<file path="src/rtl/dcache_pkg.sv">
// Shared types and helpers for the direct-mapped write-through data cache.
package dcache_pkg;

   typedef enum logic [1:0] {
      IDLE  = 2'd0,
      FILL  = 2'd1,
      WRITE = 2'd2,
      DONE  = 2'd3
   } state_t;

   localparam logic [2:0] F3_LW  = 3'b010;
   localparam logic [2:0] F3_LBU = 3'b100;
   localparam logic [2:0] F3_SB  = 3'b000;

   localparam int unsigned BYTES = 4;

   typedef struct packed {
      logic [BYTES-1:0] be;
      logic [31:0]      data;
   } store_lane_t;

   // Byte enables and lane-shifted data for a store; non-SB sizes act as a full word.
   function automatic store_lane_t store_lane(input logic [2:0]  f3,
                                              input logic [1:0]  off,
                                              input logic [31:0] wdata);
      store_lane_t r;
      if (f3 == F3_SB) begin
         r.be   = 4'b0001 << off;
         r.data = {24'h0, wdata[7:0]} << {off, 3'b000};
      end else begin
         r.be   = 4'hF;
         r.data = wdata;
      end
      return r;
   endfunction

endpackage

</file>
<file path="src/rtl/dcache_store.sv">
// Valid/tag/data arrays: combinational read, byte-enabled synchronous write, valid clear on rst.
module dcache_store
   import dcache_pkg::*;
#(
   parameter int unsigned SETS       = 8,
   parameter int unsigned TAG_W      = 27,
   parameter int unsigned DATA_WIDTH = 32
) (
   input  logic                     clk,
   input  logic                     rst,
   input  logic [$clog2(SETS)-1:0]  idx_i,
   output logic                     valid_o,
   output logic [TAG_W-1:0]         tag_o,
   output logic [DATA_WIDTH-1:0]    data_o,
   input  logic                     we_i,
   input  logic [TAG_W-1:0]         tag_i,
   input  logic [DATA_WIDTH-1:0]    data_i,
   input  logic [BYTES-1:0]         be_i
);

   logic [SETS-1:0]       valid_q;
   logic [TAG_W-1:0]      tag_q  [SETS];
   logic [DATA_WIDTH-1:0] data_q [SETS];

   assign valid_o = valid_q[idx_i];
   assign tag_o   = tag_q[idx_i];
   assign data_o  = data_q[idx_i];

   always_ff @(posedge clk) begin
      if (rst) begin
         valid_q <= '0;
      end else if (we_i) begin
         valid_q[idx_i] <= 1'b1;
      end
   end

   // Reset suppresses any line update that coincides with it.
   always_ff @(posedge clk) begin
      if (we_i && !rst) begin
         tag_q[idx_i] <= tag_i;
         for (int b = 0; b < int'(BYTES); b++) begin
            if (be_i[b]) begin
               data_q[idx_i][8*b +: 8] <= data_i[8*b +: 8];
            end
         end
      end
   end

endmodule

</file>
<file path="src/rtl/dcache.sv">
// Direct-mapped, write-through, no-write-allocate data cache in front of the data RAM.
// Define DCACHE_STATS_EN to build the hit/miss counters; otherwise they read as zero.
module dcache
   import dcache_pkg::*;
#(
   parameter int unsigned DATA_WIDTH = 32,
   parameter int unsigned ADDR_WIDTH = 32,
   parameter int unsigned SETS       = 8
) (
   input  logic                  clk,
   input  logic                  rst,
   input  logic                  MemReadM,
   input  logic                  MemWriteM,
   input  logic [2:0]            Func3M,
   input  logic [ADDR_WIDTH-1:0] AddrM,
   input  logic [DATA_WIDTH-1:0] WriteDataM,
   output logic [DATA_WIDTH-1:0] ReadDataM,
   output logic                  StallM,
   output logic                  mem_req,
   output logic                  mem_we,
   output logic [ADDR_WIDTH-1:0] mem_addr,
   output logic [DATA_WIDTH-1:0] mem_wdata,
   output logic [3:0]            mem_be,
   input  logic [DATA_WIDTH-1:0] mem_rdata,
   input  logic                  mem_ack,
   output logic [31:0]           hit_count,
   output logic [31:0]           miss_count
);

   localparam int unsigned IW = $clog2(SETS);
   localparam int unsigned TW = ADDR_WIDTH - IW - 2;

   state_t                state_q, state_d;
   logic [ADDR_WIDTH-1:0] addr_q, addr_d;
   logic [2:0]            f3_q, f3_d;
   logic [DATA_WIDTH-1:0] wdata_q, wdata_d;
   logic [3:0]            be_q, be_d;
   logic                  req_q, we_q;

   logic [ADDR_WIDTH-1:0] lk_addr;
   logic [2:0]            lk_f3;
   logic                  line_valid, hit;
   logic [TW-1:0]         line_tag;
   logic [DATA_WIDTH-1:0] line_data;
   logic [7:0]            line_byte;
   logic                  st_we;
   logic [DATA_WIDTH-1:0] st_data;
   logic [3:0]            st_be;
   store_lane_t           lane;

   // Live request in IDLE; the latched request once a transaction has started.
   assign lk_addr = (state_q == IDLE) ? AddrM : addr_q;
   assign lk_f3   = (state_q == IDLE) ? Func3M : f3_q;
   assign hit     = line_valid && (line_tag == lk_addr[ADDR_WIDTH-1:IW+2]);

   dcache_store #(
      .SETS       (SETS),
      .TAG_W      (TW),
      .DATA_WIDTH (DATA_WIDTH)
   ) u_store (
      .clk     (clk),
      .rst     (rst),
      .idx_i   (lk_addr[IW+1:2]),
      .valid_o (line_valid),
      .tag_o   (line_tag),
      .data_o  (line_data),
      .we_i    (st_we),
      .tag_i   (addr_q[ADDR_WIDTH-1:IW+2]),
      .data_i  (st_data),
      .be_i    (st_be)
   );

   assign line_byte = line_data[{lk_addr[1:0], 3'b000} +: 8];
   assign ReadDataM = (lk_f3 == F3_LBU) ? DATA_WIDTH'(line_byte) : line_data;

   assign mem_req   = req_q;
   assign mem_we    = we_q;
   assign mem_addr  = {addr_q[ADDR_WIDTH-1:2], 2'b00};
   assign mem_wdata = wdata_q;
   assign mem_be    = be_q;

   always_comb begin
      state_d = state_q;
      addr_d  = addr_q;
      f3_d    = f3_q;
      wdata_d = wdata_q;
      be_d    = be_q;
      StallM  = 1'b0;
      st_we   = 1'b0;
      st_data = mem_rdata;
      st_be   = 4'hF;
      lane    = store_lane(Func3M, AddrM[1:0], WriteDataM);
      case (state_q)
         IDLE: begin
            if (MemWriteM) begin
               StallM  = 1'b1;
               state_d = WRITE;
               addr_d  = AddrM;
               f3_d    = Func3M;
               wdata_d = lane.data;
               be_d    = lane.be;
            end else if (MemReadM && !hit) begin
               StallM  = 1'b1;
               state_d = FILL;
               addr_d  = AddrM;
               f3_d    = Func3M;
               wdata_d = '0;
               be_d    = 4'hF;
            end
         end
         FILL: begin
            StallM = 1'b1;
            if (mem_ack) begin
               st_we   = 1'b1;
               state_d = DONE;
            end
         end
         WRITE: begin
            StallM = 1'b1;
            if (mem_ack) begin
               st_we   = hit;
               st_data = wdata_q;
               st_be   = be_q;
               state_d = DONE;
            end
         end
         DONE:    state_d = IDLE;
         default: state_d = IDLE;
      endcase
   end

   always_ff @(posedge clk) begin
      if (rst) begin
         state_q <= IDLE;
         addr_q  <= '0;
         f3_q    <= F3_LW;
         wdata_q <= '0;
         be_q    <= '0;
         req_q   <= 1'b0;
         we_q    <= 1'b0;
      end else begin
         state_q <= state_d;
         addr_q  <= addr_d;
         f3_q    <= f3_d;
         wdata_q <= wdata_d;
         be_q    <= be_d;
         req_q   <= (state_d == FILL) || (state_d == WRITE);
         we_q    <= (state_d == WRITE);
      end
   end

`ifdef DCACHE_STATS_EN
   logic [31:0] hit_q, miss_q;

   always_ff @(posedge clk) begin
      if (rst) begin
         hit_q  <= '0;
         miss_q <= '0;
      end else begin
         if ((state_q == IDLE) && MemReadM && !MemWriteM && hit) begin
            hit_q <= hit_q + 32'd1;
         end
         if ((state_q == IDLE) && (state_d == FILL)) begin
            miss_q <= miss_q + 32'd1;
         end
      end
   end

   assign hit_count  = hit_q;
   assign miss_count = miss_q;
`else
   assign hit_count  = '0;
   assign miss_count = '0;
`endif

endmodule
</file>
<file path="config.mk">
export PLATFORM = ihp-sg13g2
export DESIGN_NAME = dcache
export DESIGN_NICKNAME = d
export VERILOG_FILES = /design/src/rtl/dcache_pkg.sv /design/src/rtl/dcache_store.sv /design/src/rtl/dcache.sv
export SDC_FILE = /design/constraint.sdc
export NUM_CORES = 1
export LEC_CHECK = 0
export BUFFER_PORTS_ARGS = -buffer_cell sg13g2_buf_2
export CAP_MARGIN = 20
export CORE_MARGIN = 25
export CORE_UTILIZATION = 45
export DETAILED_ROUTE_END_ITERATION = 10
export HOLD_SLACK_MARGIN = 0.06
export PLACE_DENSITY = 0.68
export SETUP_SLACK_MARGIN = 0.1
export SYNTH_ARGS = -nofsm -noshare
export SYNTH_HDL_FRONTEND = slang
export SYNTH_SLANG_ARGS = --single-unit
</file>
<file path="constraint.sdc">
create_clock -name clk -period 2.35 [get_ports clk]
set_input_delay 0.235 -clock clk [delete_from_list [all_inputs] [get_ports clk]]
set_output_delay 0.235 -clock clk [all_outputs]
set_load 0.05 [all_outputs]
</file>
### Word-level counts from Yosys, hierarchy flattened

Memories as Yosys holds them, arrays and structs flattened.
Cells that the tools add are included.
W data, S select, Z words.

| word-level totals | value |
|---|---|
| memories kept | 2 |
| bits in latches | 0 |
| RAM bits | 472 |
| input port bits | 104 |
| bits in registers | 83 |
| logic and storage cells | 79 |
| bits in read-only memories | 0 |
| output and inout port bits | 167 |

| cells by class | value |
|---|---|
| multiply operators | 0 |
| bitwise gates (word level) | 1 |
| reduce and logical (&&, ||, !) cells | 12 |
| equal/unequal tests | 7 |
| div/mod/pow operators | 0 |
| add/sub/neg operators | 0 |
| shift operators | 3 |
| order comparisons | 2 |
| multiplexer cells | 44 |

Memories:

| memory | depth | width | rd ports | clocked after memory_dff | wr ports | RTL line | source |
|---|---|---|---|---|---|---|---|
| u_store.data_q | 8 | 32 | 1 | 0 | 1 | dcache_store.sv:23 | `logic [DATA_WIDTH-1:0] data_q [SETS];` |
| u_store.tag_q | 8 | 27 | 1 | 0 | 1 | dcache_store.sv:22 | `logic [TAG_W-1:0] tag_q [SETS];` |

Operators by type and width:

| cell | number |
|---|---|
| $mux W32 | 8 |
| $mux W36 | 1 |
| $shiftx A32 B6 Y8 | 1 |
| $shl A8 B5 Y32 | 1 |
| $eq A27 B27 Y1 | 1 |
| $mux W1 | 20 |
| $mux W4 | 4 |
| $mux W3 | 3 |
| $or A8 B8 Y8 | 1 |
| $eq A2 B2 Y1 const B | 3 |
| $mux W2 | 3 |
| $pmux W2 S3 | 1 |
| $eq A2 B1 Y1 const B | 2 |
| $logic_and A1 B1 Y1 | 4 |
| $lt A3 B4 Y1 const B | 1 |
| $pmux W1 S2 | 2 |
| $shl A1 B2 Y4 const A | 1 |
| $bmux W1 S3 | 1 |
| $demux W1 S3 | 1 |
| $eq A3 B3 Y1 const B | 1 |
| $ge A3 B1 Y1 const B | 1 |
| $logic_not A3 Y1 | 1 |
| $logic_not A1 Y1 | 2 |
| $logic_not A2 Y1 | 1 |
| other kinds (4) | 4 |

### Longest topological paths before layout

Gate-level depths: netlist of run 1.

| depth | value |
|---|---|
| word-level depth | 12 |
| gate-level depth with buffers | 18 |
| depth with buffers taken out | 10 |

### Hierarchy

Synthesis of run 1 repeated with hierarchy kept, for this count alone.

| second synthesis, totals | value |
|---|---|
| cell total of the unflattened synthesis | 2332 |
| area total of the unflattened synthesis | 51745.3 sq um |

Modules (own cells, without submodules):

| module | sequential area each (sq um) | cells each | area each (sq um) | instances |
|---|---|---|---|---|
| dcache_store | 23514.6 | 1571 | 40714.2 | 1 |
| dcache | 3674.2 | 761 | 11031.1 | 1 |

### Worst setup path before layout of run 1

No wires, ideal clock.

| path | value |
|---|---|
| path type | flip-flop to output port |
| start point | register state_q[1] |
| end point | output port StallM |
| required time | 2115 ps |
| buffers on the path | 5 |
| setup slack | -264 ps |
| stages on the path, launching flop included | 16 |
| arrival time | 2379 ps |
| path through | dfrbpq_1 -> buf_8 -> nor2_2 -> buf_8 -> mux2_2 -> buf_8 -> mux2_1 -> a21o_1 -> a221oi_1 -> nand4_1 -> nor4_2 -> and4_1 -> a21o_1 -> buf_2 -> buf_4 -> nand3_1 |

| on the way | value |
|---|---|
| longest elaborated chain between the ends | 10 |
| elaborated cells on any way between the ends | 15 |
| those cells by class | 3 x eq/ne; 6 x mux; 5 x reduce/logical; 1 x memory |

Ends and longest elaborated chain:

| element | RTL line | source |
|---|---|---|
| from (decl) | dcache.sv:33 | `state_t state_q, state_d;` |
| from (signal assigned) | dcache.sv:142 | `state_q <= state_d;` |
| $logic_not A2 Y1 | dcache.sv:52, dcache.sv:93 |  |
| $mux W32 | dcache.sv:52 | `assign lk_addr = (state_q == IDLE) ? AddrM : addr_q;` |
| $mem_v2 Z8 W27 or $bmux W1 S3 (tied branches) | n/a |  |
| $eq A27 B27 Y1 or $mux W1 (tied branches) | dcache.sv:54, dcache_store.sv:25 |  |
| $logic_and A1 B1 Y1 | dcache.sv:54 | `assign hit = line_valid && (line_tag == lk_addr[ADDR_WIDTH-1:IW+2]);` |
| $logic_not A1 Y1 | dcache.sv:102 | `end else if (MemReadM && !hit) begin` |
| $logic_and A1 B1 Y1 | dcache.sv:102 |  |
| $mux W1 | dcache.sv:102 |  |
| $mux W1 | dcache.sv:95 | `if (MemWriteM) begin` |
| $pmux W1 S2 * | dcache.sv:93 | `case (state_q)` |
| to (decl) | dcache.sv:18 | `output logic StallM,` |

Mark *: on every way between the ends. The rest lies on a longest branch, timed or not. The select of a mux whose other input is x is not followed.

### Worst setup path after layout of run 1

| path | value |
|---|---|
| start point | register state_q[0] |
| end point | output port ReadDataM[3] |

| on the way | value |
|---|---|
| longest elaborated chain between the ends | 5 |
| elaborated cells on any way between the ends | 7 |
| those cells by class | 1 x eq/ne; 1 x shift; 3 x mux; 1 x reduce/logical; 1 x memory |

Ends and longest elaborated chain:

| element | RTL line | source |
|---|---|---|
| $logic_not A2 Y1 * | dcache.sv:52, dcache.sv:53 |  |
| $mux W32 | dcache.sv:52 |  |
| $mem_v2 Z8 W32 | n/a |  |
| $shiftx A32 B6 Y8 | dcache.sv:73 | `assign line_byte = line_data[{lk_addr[1:0], 3'b000} +: 8];` |
| $mux W32 * | dcache.sv:74 | `assign ReadDataM = (lk_f3 == F3_LBU) ? DATA_WIDTH'(line_byte) : line_data;` |
| to (decl) | dcache.sv:17 | `output logic [DATA_WIDTH-1:0] ReadDataM,` |

Mark *: on every way between the ends. The rest lies on a longest branch, timed or not.

==> results of run 1 <==
==> kinds of logic (layout without fill, tap and decap cells) <==
| group | count (synthesis) | count (layout) | share of synthesized area |
|---|---|---|---|
| muxes | 371 | 371 | 0.1033 |
| AOI/OAI and AO/OA | 864 | 864 | 0.1311 |
| DFF | 555 | 555 | 0.4169 |
| buffers and inverters | 688 | 1458 | 0.1079 |
| other | 2 | 621 | 0.0002226 |
| and+or+nand+nor | 1680 | 1680 | 0.2379 |
| xor gates and xnor gates | 12 | 12 | 0.002671 |
==> power by group through the flow <==
stage	sequential [W]	clock [W]	combinational, W
after floorplan	0.0135	0	0.00325
after global placement	0.0135	0	0.00538
after detailed placement	0.0135	0	0.00544
after CTS	0.0134	0.00915	0.00572
after global routing	0.0135	0.00952	0.00647
final	0.0134	0.00917	0.00607
==> sequential cells by signal, indices dropped and copies added (netlist names) <==
| name | cells |
|---|---|
| u_store.data_q | 256 |
| u_store.tag_q | 216 |
| addr_q | 32 |
| mem_wdata | 32 |
| u_store.valid_q | 8 |
| mem_be | 4 |
| f3_q | 3 |
| state_q | 2 |
| mem_req | 1 |
| mem_we | 1 |
==> layer usage <==
metal / vias up / global-route usage / wire [um]
Metal5: - / 0.0005691 / 756
Metal4: 70 / 0.006629 / 11820
Metal3: 1742 / 0.2030 / 81700
Metal2: 17078 / 0.2943 / 88940
Metal1: 17524 / - / -
==> tightest hold or removal path: cells and delay by family <==
kind | cells | cell delay [ns]
AO/OA/AOI/OAI | 2 | 0.14
buffers and inverters | 1 | 0.06
AND/OR/NAND/NOR | 1 | 0.03
==> final timing paths <==
path	from	end	cells past startpoint
worst max register to register	state_q[0]$_SDFF_PP0_	u_store.data_q[2][29]$_DFFE_PP_	23
worst max-delay path	state_q[0]$_SDFF_PP0_	ReadDataM[3]	26
worst min register to register	u_store.valid_q[5]$_SDFFE_PP0P_	u_store.valid_q[5]$_SDFFE_PP0P_	2
worst min-delay path	WriteDataM[29]	mem_wdata[29]$_SDFFE_PP0P_	4
==> metrics by stage <==
stage	worst slack (ns)	TNS [ns]	hold WS, ns
2_1_floorplan	-0.1130	-0.1130	0.2756
3_3_place_gp	-0.6332	-264.89	0.2881
3_5_place_dp	-0.6263	-267.22	0.2900
4_1_cts	-0.7492	-243.82	0.07122
5_1_grt	-0.9635	-398.51	0.06795
6_report	-0.6994	-311.90	0.1492
==> final cells by class <==
cell class                      count  area, sq um
Multi-Input combinational cell   2927        31090
Tie cell                          621         4507
Fill cell                        7609        60900
Clock buffer                       98         4445
Inverter                           59        335.7
Timing Repair Buffer             1301        15230
Sequential cell                   555        27190
==> Yosys cell counts <==
library cell	instances
or2_1	19
inv_1	59
mux2_1	369
nand4_1	257
a221oi_1	32
and2_1	42
nor3_1	231
nor4_1	5
buf_1	425
xnor2_1	6
tiehi	1
dfrbpq_1	555
nor2_2	1
xor2_1	6
buf_16	26
and3_1	6
nor2b_1	314
nor3_2	1
or3_1	2
nand2b_1	59
nand3b_1	4
a21oi_2	1
or4_1	1
a21o_1	41
tielo	1
nor4_2	3
and4_1	19
buf_8	42
o21ai_1	536
mux2_2	2
nor2_1	116
a21oi_1	39
a22oi_1	215
nand3_1	493
buf_4	42
buf_2	94
nand2_1	107
==> what timing repair did <==
item | 4_1_cts | 5_1_grt
setup endpoints to repair | 586 | 586
gates resized for setup | 109 | 125
hold buffers | 0 | 0
setup buffers | 38 | 39
pin swaps | 44 | 58
==> summary.md, run 1 <==
| Metric | Value |
|---|---|
| Worst path bufs/invs | 21 |
| Most frequent CP cell | buf_1 |
| Clock share of power | 0.320 |
| Final Max Tran Viols | 0 |
| Area Growth Syn to Fin | 26.96% |
| Switching power total | between 0.006 and 0.007 W |
| Remaining Overflow, GRT | 0 |
| Crit-path max cell delay | ~0.23 ns |
| Int Power | 0.02168 W |
| Vias in the first global route | between 30k and 40k |
| Fin crit share | 1.298 |
| CTS H-Tree Depth | 4 |
| # diodes | 0 |
| First-pass GRT wire length | around 270000 um |
| Vias/cell | around 6.5 |
| Post-Synthesis Cells | ~4.2k |
| Combinational share of power | 0.212 |
| Tap cells | 0 |
| DRT Wirelength | ~180000 um |
| Lkg Pwr | 4411 nW |
| Worst-Margin Slew | between 0.5 and 0.6 ns |
| Final setup fails | roughly 590 |
| Clock slew at reported path FFs | ~0.030 ns |
| Initial core utilization | 0.4539 |
| Status | finished, violations left |
| CTS root buffer | buf_16 |
| Die area | approximately 190000 sq um |
| Via count | approximately 36k |
| Clk Latency, worst-skew pair | approximately 0.35 ns |
| Total GRT Usage | 0.1239 |
| Setup WS post-layout | -0.6994 ns |
| GP Congestion | around 0.53 |
| Die W | approximately 430 um |
| Num ports | roughly 270 |
| DRT iter0 DRCs | ~2.8k |
| Antenna-violating nets left | 0 |
| HPWL Detailed | ~140000 um |
| Reg power frac | 0.469 |
| Slowest CP cell | mux2_2 |
| Sequential fraction of the synthesis area | 0.4169 |
| Core Rows | 100 |
| Slew margin rel. | 0.7885 |
| Worst Path Max Fanout | 4 |
| Share of layout cells above drive strength 1 | 0.1480 |
| Fmax | approximately 330 MHz |
| Largest delay share family, worst path | buffers and inverters |
| Num CTS Buffers | 87 |
| Initial antenna violation count | 1 |
| Pwr Total | 0.02868 W |
| Max-fanout violation count | 1 |
| NumNets Final | about 5.7k |
| Synth warnings | 1 |
| Critical Path AT | 2.81 ns |
| Netlist Area Pre-Place | roughly 65000 sq um |
| RSZ-0062 raised after global routing | true |
| Post-route cell area | approximately 83000 sq um |
| Library cells used by synthesis | 37 |
| Worst Path Required | around 2.1 ns |
| Post-DR wirelength/cell | around 33 um |
| Placed inst area | 76120 sq um |
| Worst Skew | 0.01424 ns |
| Number of synthesized register bits | between 500 and 600 |
| CP startpoint kind | flop |
| Final non-filler cell total | roughly 5.6k |
| Hold crit path type | input port to flop |
| TritonCTS clock tree | done |
| Failing checks | max-fanout violations, negative setup slack |
| Drt pass-1 iters | 7 |
| Critical path endpoint category | output port |
| Switching Fraction | 0.2436 |
| Yosys top cell by area | dfrbpq_1 |
| Clock Sinks | approximately 560 |
| Largest net degree at the start of global routing | 17 |
| Maximum VDD drop | approximately 8.0 mV |
| PD cells | between 300 and 400 nW/um^2 |
| Main area contributors after synthesis | dfrbpq_1 (42%), mux2_1 (10%), o21ai_1 (7.5%), nand3_1 (6.9%), buf_1 (4.7%) |
| Core region area | 143700 sq um |
| Setup CP Type | flop to output port |
| Die height | ~430 um |
| Commonest non-fill, non-tap cell in the layout | buf_1 |
| Yosys top cell area share | 0.4169 |
| Max Cap Violations | 0 |
| Min Tclk post-route | between 3 and 4 ns |
| Synthesized area per cell | between 15 and 20 sq um |
| Flop2flop setup slack | -0.67 ns |
| Hold Fails Final Rpt | 0 |
| Inst Count DP | about 5.4k |
| Final core utilization | 0.5762 |
| Quantity of I/O buffers inserted on ports | slightly above 200 |
| Commonest non-fill, non-tap cells in the layout | buf_1 (622), tiehi (555), dfrbpq_1 (553) |
| Clock Tree Buf Depth | 3 |
| # DRC | 0 |
No activity file was read; power rests on OpenSTA's default activity.
==> inputs of run 2 (changes only) <==
--- a/config.mk
+++ b/config.mk
@@ -12,5 +12,5 @@
 export DETAILED_ROUTE_END_ITERATION = 10
 export HOLD_SLACK_MARGIN = 0.06
-export PLACE_DENSITY = 0.68
+export PLACE_DENSITY = 0.65
 export SETUP_SLACK_MARGIN = 0.1
 export SYNTH_ARGS = -nofsm -noshare
==> constraint.sdc (replaced) <==
create_clock -name clk -period 3.8 [get_ports clk]
set_input_delay 0.19 -clock clk [delete_from_list [all_inputs] [get_ports clk]]
set_output_delay 0.19 -clock clk [all_outputs]
set_load 0.05 [all_outputs]
==> run 2 against run 1 <==
The flow finishes with violations (max-fanout violations). Register-to-register slack better by 1.0 ns. Setup slack gained 1.0 ns. Critical path type unchanged. Clock power decreased by 38%. Count of clock-buffer cells in the layout unchanged.
==> summary.md, run 2 (synthesis gave the netlist of run 1 again) <==
| Metric | Value |
|---|---|
| Status | finished, violations left |
| Failing checks | max-fanout violations |
| Die area | 185500 sq um (unchanged) |
| Worst Path Max Fanout | 8 (+4) |
| Clock Tree Buf Depth | 3 (unchanged) |
| Min Tclk post-route | ~3.5 ns |
| Inst Count DP | 5086 (-5.6%) |
| Core Rows | 100 (unchanged) |
| Hold Fails Final Rpt | 0 (unchanged) |
| Largest net degree at the start of global routing | 17 (unchanged) |
| Critical Path Start | state_q[1]$_SDFF_PP0_ |
| Die W | 430.7 um (unchanged) |
| TritonCTS clock tree | done |
| Max reg flops | 256 (unchanged) |
| RSZ-0062 raised after global routing | true |
| # diodes | 0 (unchanged) |
| Initial antenna violation count | 1 (unchanged) |
| PD cells | 224.4 nW/um^2 (-35%) |
| Critical path endpoint category | output port |
| Worst Path Required | 3.61 ns (+1.49 ns) |
| Hold crit path type | input port to flop |
| Clk Latency, worst-skew pair | 0.35 ns (about the same) |
| Largest regs | u_store.data_q (256), u_store.tag_q (216) |
| NumNets Final | 5347 (-5.5%) |
| Tap cells | 0 (unchanged) |
| Worst Skew | 0.01048 ns (-0.003753 ns) |
| # DRC | 0 (unchanged) |
| Maximum VDD drop | 4.623 mV (-42%) |
| Clock Sinks | 555 (unchanged) |
| Vias in the first global route | 34.05k (-3.3%) |
| Post-DR wirelength/cell | 33.91 um (+2.9%) |
| Num CTS Buffers | 87 (unchanged) |
| Final non-filler cell total | 5252 (-5.6%) |
| Setup CP Type | flop to output port |
| CTS H-Tree Depth | 4 (unchanged) |
| HPWL Detailed | 136800 um (-4.6%) |
| Sum Neg Setup Slack | 0 ns (+311.90 ns) |
| Antenna-violating nets left | 0 (unchanged) |
| Commonest non-fill, non-tap cell in the layout | buf_1 |
| Initial core utilization | 0.4539 (unchanged) |
| CP startpoint kind | flop |
| Worst-Margin Slew | 0.7763 ns (+0.2460 ns) |
| Worst reg2reg path startpoint | state_q[1]$_SDFF_PP0_ |
| Max Cap Violations | 0 (unchanged) |
| Final core utilization | 0.5288 (-0.04740) |
| DRT Wirelength | 178100 um (-2.8%) |
| Num ports | 271 (unchanged) |
| Via count | 35.09k (-3.6%) |
| Core region area | 143700 sq um (unchanged) |
| GP Congestion | 0.5212 (-2.0%) |
| Final Max Tran Viols | 0 (unchanged) |
| DRT iter0 DRCs | 2857 (+1.3%) |
| Slew margin rel. | 0.6904 (-0.09809) |
| Critical Path AT | 3.27 ns (+0.46 ns) |
| Lkg Pwr | 4644 nW (+5.3%) |
| Share of layout cells above drive strength 1 | 0.08168 (-0.06631) |
| CTS root buffer | buf_16 |
| Remaining Overflow, GRT | 0 (unchanged) |
| Total GRT Usage | 0.1210 (-0.002913) |
| Quantity of I/O buffers inserted on ports | 204 (unchanged) |
| Min-delay src | WriteDataM[24] |
| Final setup fails | 0 (-100%) |
| Clock slew at reported path FFs | 0.03 ns (about the same) |
| Fill cells | 8108 (+6.6%) |
| Fin crit share | 0.9113 |
| Fmax | roughly 290 MHz |
| Max-fanout violation count | 1 (unchanged) |
| Die height | 430.7 um (unchanged) |
| Vias/cell | 6.681 (+2.0%) |
| Most flops, register | u_store.data_q |
| Area Growth Syn to Fin | 16.51% |
| Drt pass-1 iters | 7 (unchanged) |
| Commonest non-fill, non-tap cells in the layout | buf_1 (628), dfrbpq_1 (555), tiehi (555) |
| First-pass GRT wire length | 260400 um (-2.8%) |
run 2: timing repair:
item | in CTS | in global routing
setup buffers | 1 | 12
resized for setup | 11 | 18
endpoints found under the setup margin | 8 | 145
hold buffers | 36 | 19
hold endpoints to repair | 36 | 19
pin swaps | 1 | 5
run 2: metal layers:
layer	wire length [um]	vias up	GRT usage	share of wire
Metal2	89520	16615	0.3005	0.50
Metal4	12630	23	0.009131	0.071
Metal1	-	16863	-	-
Metal5	116	-	0	0.00065
Metal3	75840	1585	0.1861	0.43
run 2: metrics by stage:
stage | total power (W) | instance area (sq um) | worst slack [ns] | hold slack (ns)
6_report | 0.01705 | 75990 | 0.3372 | 0.1276
5_1_grt | 0.01755 | 75990 | 0.07324 | 0.06186
4_1_cts | 0.01700 | 75540 | 0.08824 | 0.06133
3_5_place_dp | 0.01133 | 70470 | 0.2368 | 0.2901
3_3_place_gp | 0.01130 | 70460 | 0.2625 | 0.2876
2_1_floorplan | 0.01032 | 69710 | 1.231 | 0.2756
run 2: final cells by class:
cell class	count	area [sq um]	share of cell area
clock buffers	98	4445	0.05850
repair buffers	992	8515	0.1121
tie cells	621	4507	0.05931
inverters	59	321.1	0.004226
flip-flops and latches	555	27190	0.3578
multi-input cells	2927	31010	0.4081
run 2: report_power, final:
group / internal, W / switching [W]
Combinational: 0.000999 / 0.00209
Sequential: 0.00812 / 0.000168
Clock: 0.00374 / 0.00193
Total: 0.0129 / 0.00418
run 2: final timing paths:
check | end | slack [ns] | cells past startpoint
worst max-delay path | ReadDataM[6] | 0.34 | 13
worst max register to register | u_store.data_q[1][9]$_DFFE_PP_ | 0.34 | 16
worst min register to register | u_store.valid_q[1]$_SDFFE_PP0P_ | 0.30 | 2
worst min-delay path | mem_wdata[24]$_SDFFE_PP0P_ | 0.13 | 4
run 2: worst max-delay path, cell delays in order (launching register included):
cell      delay, ns
dfrbpq_1       0.22
or2_1          0.21
mux2_2         0.29
buf_2          0.20
buf_1          0.18
buf_1          0.23
and2_2         0.24
buf_2          0.20
buf_2          0.19
buf_1          0.24
a22oi_1        0.16
and2_1         0.11
a22oi_1        0.21
buf_2          0.22
==> inputs of run 3 (changes only) <==
GPL_TIMING_DRIVEN = 0   (was unset)
==> run 3 against run 2 <==
The flow still finishes with violations (max-fanout violations). Critical path depth increased by 3. First-iteration DRC count up 79%. Design area grew 8.2%. Sequential cell count unchanged. Sequential power is essentially flat. Largest cell class unchanged. Utilization is 4.4 points higher. Clock power is 1% higher. Global-route usage grew 5.5 points. Combinational power grew 28%.
==> summary.md, run 3 (synthesis gave the netlist of run 1 again) <==
| Metric | Value |
|---|---|
| Status | finished, violations left |
| Failing checks | max-fanout violations |
| Vias/cell | 7.241 (+8.4%) |
| Sum Neg Setup Slack | 0 ns (unchanged) |
| First-pass GRT wire length | 351300 um (+35%) |
| Largest regs | u_store.data_q (256), u_store.tag_q (216) |
| Core region area | 143700 sq um (unchanged) |
| DRT iter0 DRCs | 5109 (+79%) |
| Hold Fails Final Rpt | 0 (unchanged) |
| Int Power | 0.01326 W (+3.1%) |
| Commonest non-fill, non-tap cell in the layout | buf_1 |
| Maximum VDD drop | 4.306 mV (-6.9%) |
| Remaining Overflow, GRT | 0 (unchanged) |
| Drt pass-1 iters | 6 (-1) |
| Max-fanout violation count | 1 (unchanged) |
| Slew margin rel. | 0.8033 (+0.1130) |
| Hold Crit Depth | 4 (unchanged) |
| Min-delay src | WriteDataM[5] |
| Clock Tree Buf Depth | 3 (unchanged) |
| DRT Wirelength | 259800 um (+46%) |
| Die height | 430.7 um (unchanged) |
| Worst Hold End | mem_wdata[21]$_SDFFE_PP0P_ |
| HPWL Detailed | 210600 um (+54%) |
| GP Congestion | 0.5886 (+13%) |
| Setup CP Type | flop to output port |
| Combinational share of power | 0.220 (+0.039) |
| Pwr Total | 0.01797 W (+5.4%) |
| Die W | 430.7 um (unchanged) |
| Critical Path AT | 3.41 ns (+0.14 ns) |
| RSZ-0062 raised after global routing | true |
| Worst-Margin Slew | 0.4931 ns (-0.2833 ns) |
| Slowest CP cell | buf_1 |
| WL Metal2 | 106000 um (+18%) |
| Max reg flops | 256 (unchanged) |
| Num ports | 271 (unchanged) |
| Min Tclk post-route | 3.595 ns (+0.1323 ns) |
| CP startpoint kind | flop |
| Metal3 WL post-DR | 102500 um (+35%) |
| Crit Reg-Reg Endpoint | u_store.tag_q[5][10]$_DFFE_PP_ |
| Area Growth Syn to Fin | 26.11% |
| Num CTS Buffers | 87 (unchanged) |
| Post-DR wirelength/cell | 46.04 um (+36%) |
| Crit-path max cell delay | 0.37 ns (+0.08 ns) |
| Initial core utilization | 0.4539 (unchanged) |
| Max Cap Violations | 0 (unchanged) |
| Worst Path Required | 3.61 ns (about the same) |
| Critical path endpoint category | output port |
| Vias in the first global route | 38.33k (+13%) |
| Clock share of power | 0.319 (-0.014) |
| Tap cells | 0 (unchanged) |
| Final core utilization | 0.5724 (+0.04356) |
| Final hold slack | 0.1744 ns (+0.04683 ns) |
| # diodes | 0 (unchanged) |
| Clock slew at reported path FFs | 0.03 ns (about the same) |
| Antenna-violating nets left | 0 (unchanged) |
| Switching Fraction | 0.2618 (+0.01654) |
| Clock Sinks | 555 (unchanged) |
| Die area | 185500 sq um (unchanged) |
| # DRC | 0 (unchanged) |
| CTS root buffer | buf_16 |
| Critical-path cell list | buf_2, buf_4, nor2b_1, mux2_1, buf_4, buf_4, and2_1, buf_2, buf_1, buf_2, buf_1, buf_1, a22oi_1, and3_1, a22oi_1, buf_8 |
| Most flops, register | u_store.data_q |
| Worst Skew | 0.03926 ns (+0.02878 ns) |
| Worst R2R Path Depth | 21 (+5) |
| Fmax | 278.2 MHz (-3.7%) |
| Total GRT Usage | 0.1763 (+0.05530) |
| Largest net degree at the start of global routing | 17 (unchanged) |
| Switching power total | 0.004704 W (+12%) |
| Lkg Pwr | 4359 nW (-6.1%) |
| Quantity of I/O buffers inserted on ports | 198 (-2.9%) |
| PD cells | 218.5 nW/um^2 (-2.6%) |
| Worst Path Max Fanout | 8 (unchanged) |
| Fin crit share | 0.9461 (+0.03483) |
| CTS H-Tree Depth | 4 (unchanged) |
| Hold crit path type | input port to flop |
| Clk Latency, worst-skew pair | 0.36 ns (about the same) |
| NumNets Final | 5738 (+7.3%) |
| Reg power frac | 0.461 (-0.025) |
| Via count | 40.86k (+16%) |
| TritonCTS clock tree | done |
| Core Rows | 100 (unchanged) |
| Largest delay share family, worst path | buffers and inverters |
| Flop2flop setup slack | 0.25 ns (-0.09 ns) |
| Final setup fails | 0 (unchanged) |
| Final Max Tran Viols | 0 (unchanged) |
| Commonest non-fill, non-tap cells in the layout | buf_1 (739), tiehi (555), dfrbpq_1 (553) |
| Metal4 wire length | 46600 um (+270%) |
| Share of layout cells above drive strength 1 | 0.1244 (+0.04272) |
| Initial antenna violation count | 1 (unchanged) |
| Worst reg2reg path startpoint | addr_q[2]$_SDFFE_PP0P_ |
| Worst path bufs/invs | 10 (+3) |
run 3: per-stage QoR:
stage	cells	area [sq um]	setup slack, ns
3_5_place_dp	5441	74790	-1.326
6_report	5643	82250	0.2049
5_1_grt	5643	82250	0.08457
4_1_cts	5603	80970	0.06762
3_3_place_gp	4989	71510	0.2911
2_1_floorplan	4791	69710	1.231
run 3: area by class of cell:
cell class / count / area (sq um)
multi-input cells: 2927 / 31030
repair buffers: 755 / 7747
fillers: 7911 / 61450
tie cells: 621 / 4507
inverters: 59 / 321.1
plain buffers: 628 / 7007
clock buffers: 98 / 4445
flip-flops and latches: 555 / 27190
run 3: timing repair:
| action | in CTS | in global routing |
|---|---|---|
| hold buffers | 40 | 24 |
| pin swaps | 39 | 55 |
| endpoints found under the setup margin | 586 | 386 |
| gates resized for setup | 218 | 137 |
| hold endpoints to repair | 38 | 23 |
| setup buffers | 24 | 17 |
run 3: worst max path at each step:
stage	from	endpoint	slack [ns]	cells after the start
2_1_floorplan	state_q[1]$_SDFF_PP0_	StallM	1.23	15
3_3_place_gp	state_q[1]$_SDFF_PP0_	ReadDataM[2]	0.29	16
3_5_place_dp	AddrM[4]	u_store.data_q[2][30]$_DFFE_PP_	-1.33	24
4_1_cts	addr_q[2]$_SDFFE_PP0P_	ReadDataM[2]	0.07	20
5_1_grt	state_q[1]$_SDFF_PP0_	StallM	0.08	22
6_report	addr_q[4]$_SDFFE_PP0P_	ReadDataM[2]	0.20	16
run 3: tightest hold or removal path: cells and delay by family:
family	cells	cell delay, ns
AO/OA/AOI/OAI	2	0.15
buffers and inverters	1	0.09
AND/OR/NAND/NOR	1	0.05
run 3: routing by layer:
metal,global-route usage,up-vias,part of all wire
Metal5,0.007508,-,0.018
Metal4,0.07618,340,0.18
Metal3,0.2547,3567,0.39
Metal2,0.3861,19252,0.41
Metal1,-,17704,-
run 3: power groups by stage:
| stage | clock, W | combinational [W] | sequential, W |
|---|---|---|---|
| 2_1_floorplan | 0 | 0.00200 | 0.00832 |
| 3_3_place_gp | 0 | 0.00320 | 0.00833 |
| 3_5_place_dp | 0 | 0.00348 | 0.00834 |
| 4_1_cts | 0.00570 | 0.00369 | 0.00828 |
| 5_1_grt | 0.00592 | 0.00413 | 0.00830 |
| 6_report | 0.00574 | 0.00395 | 0.00828 |
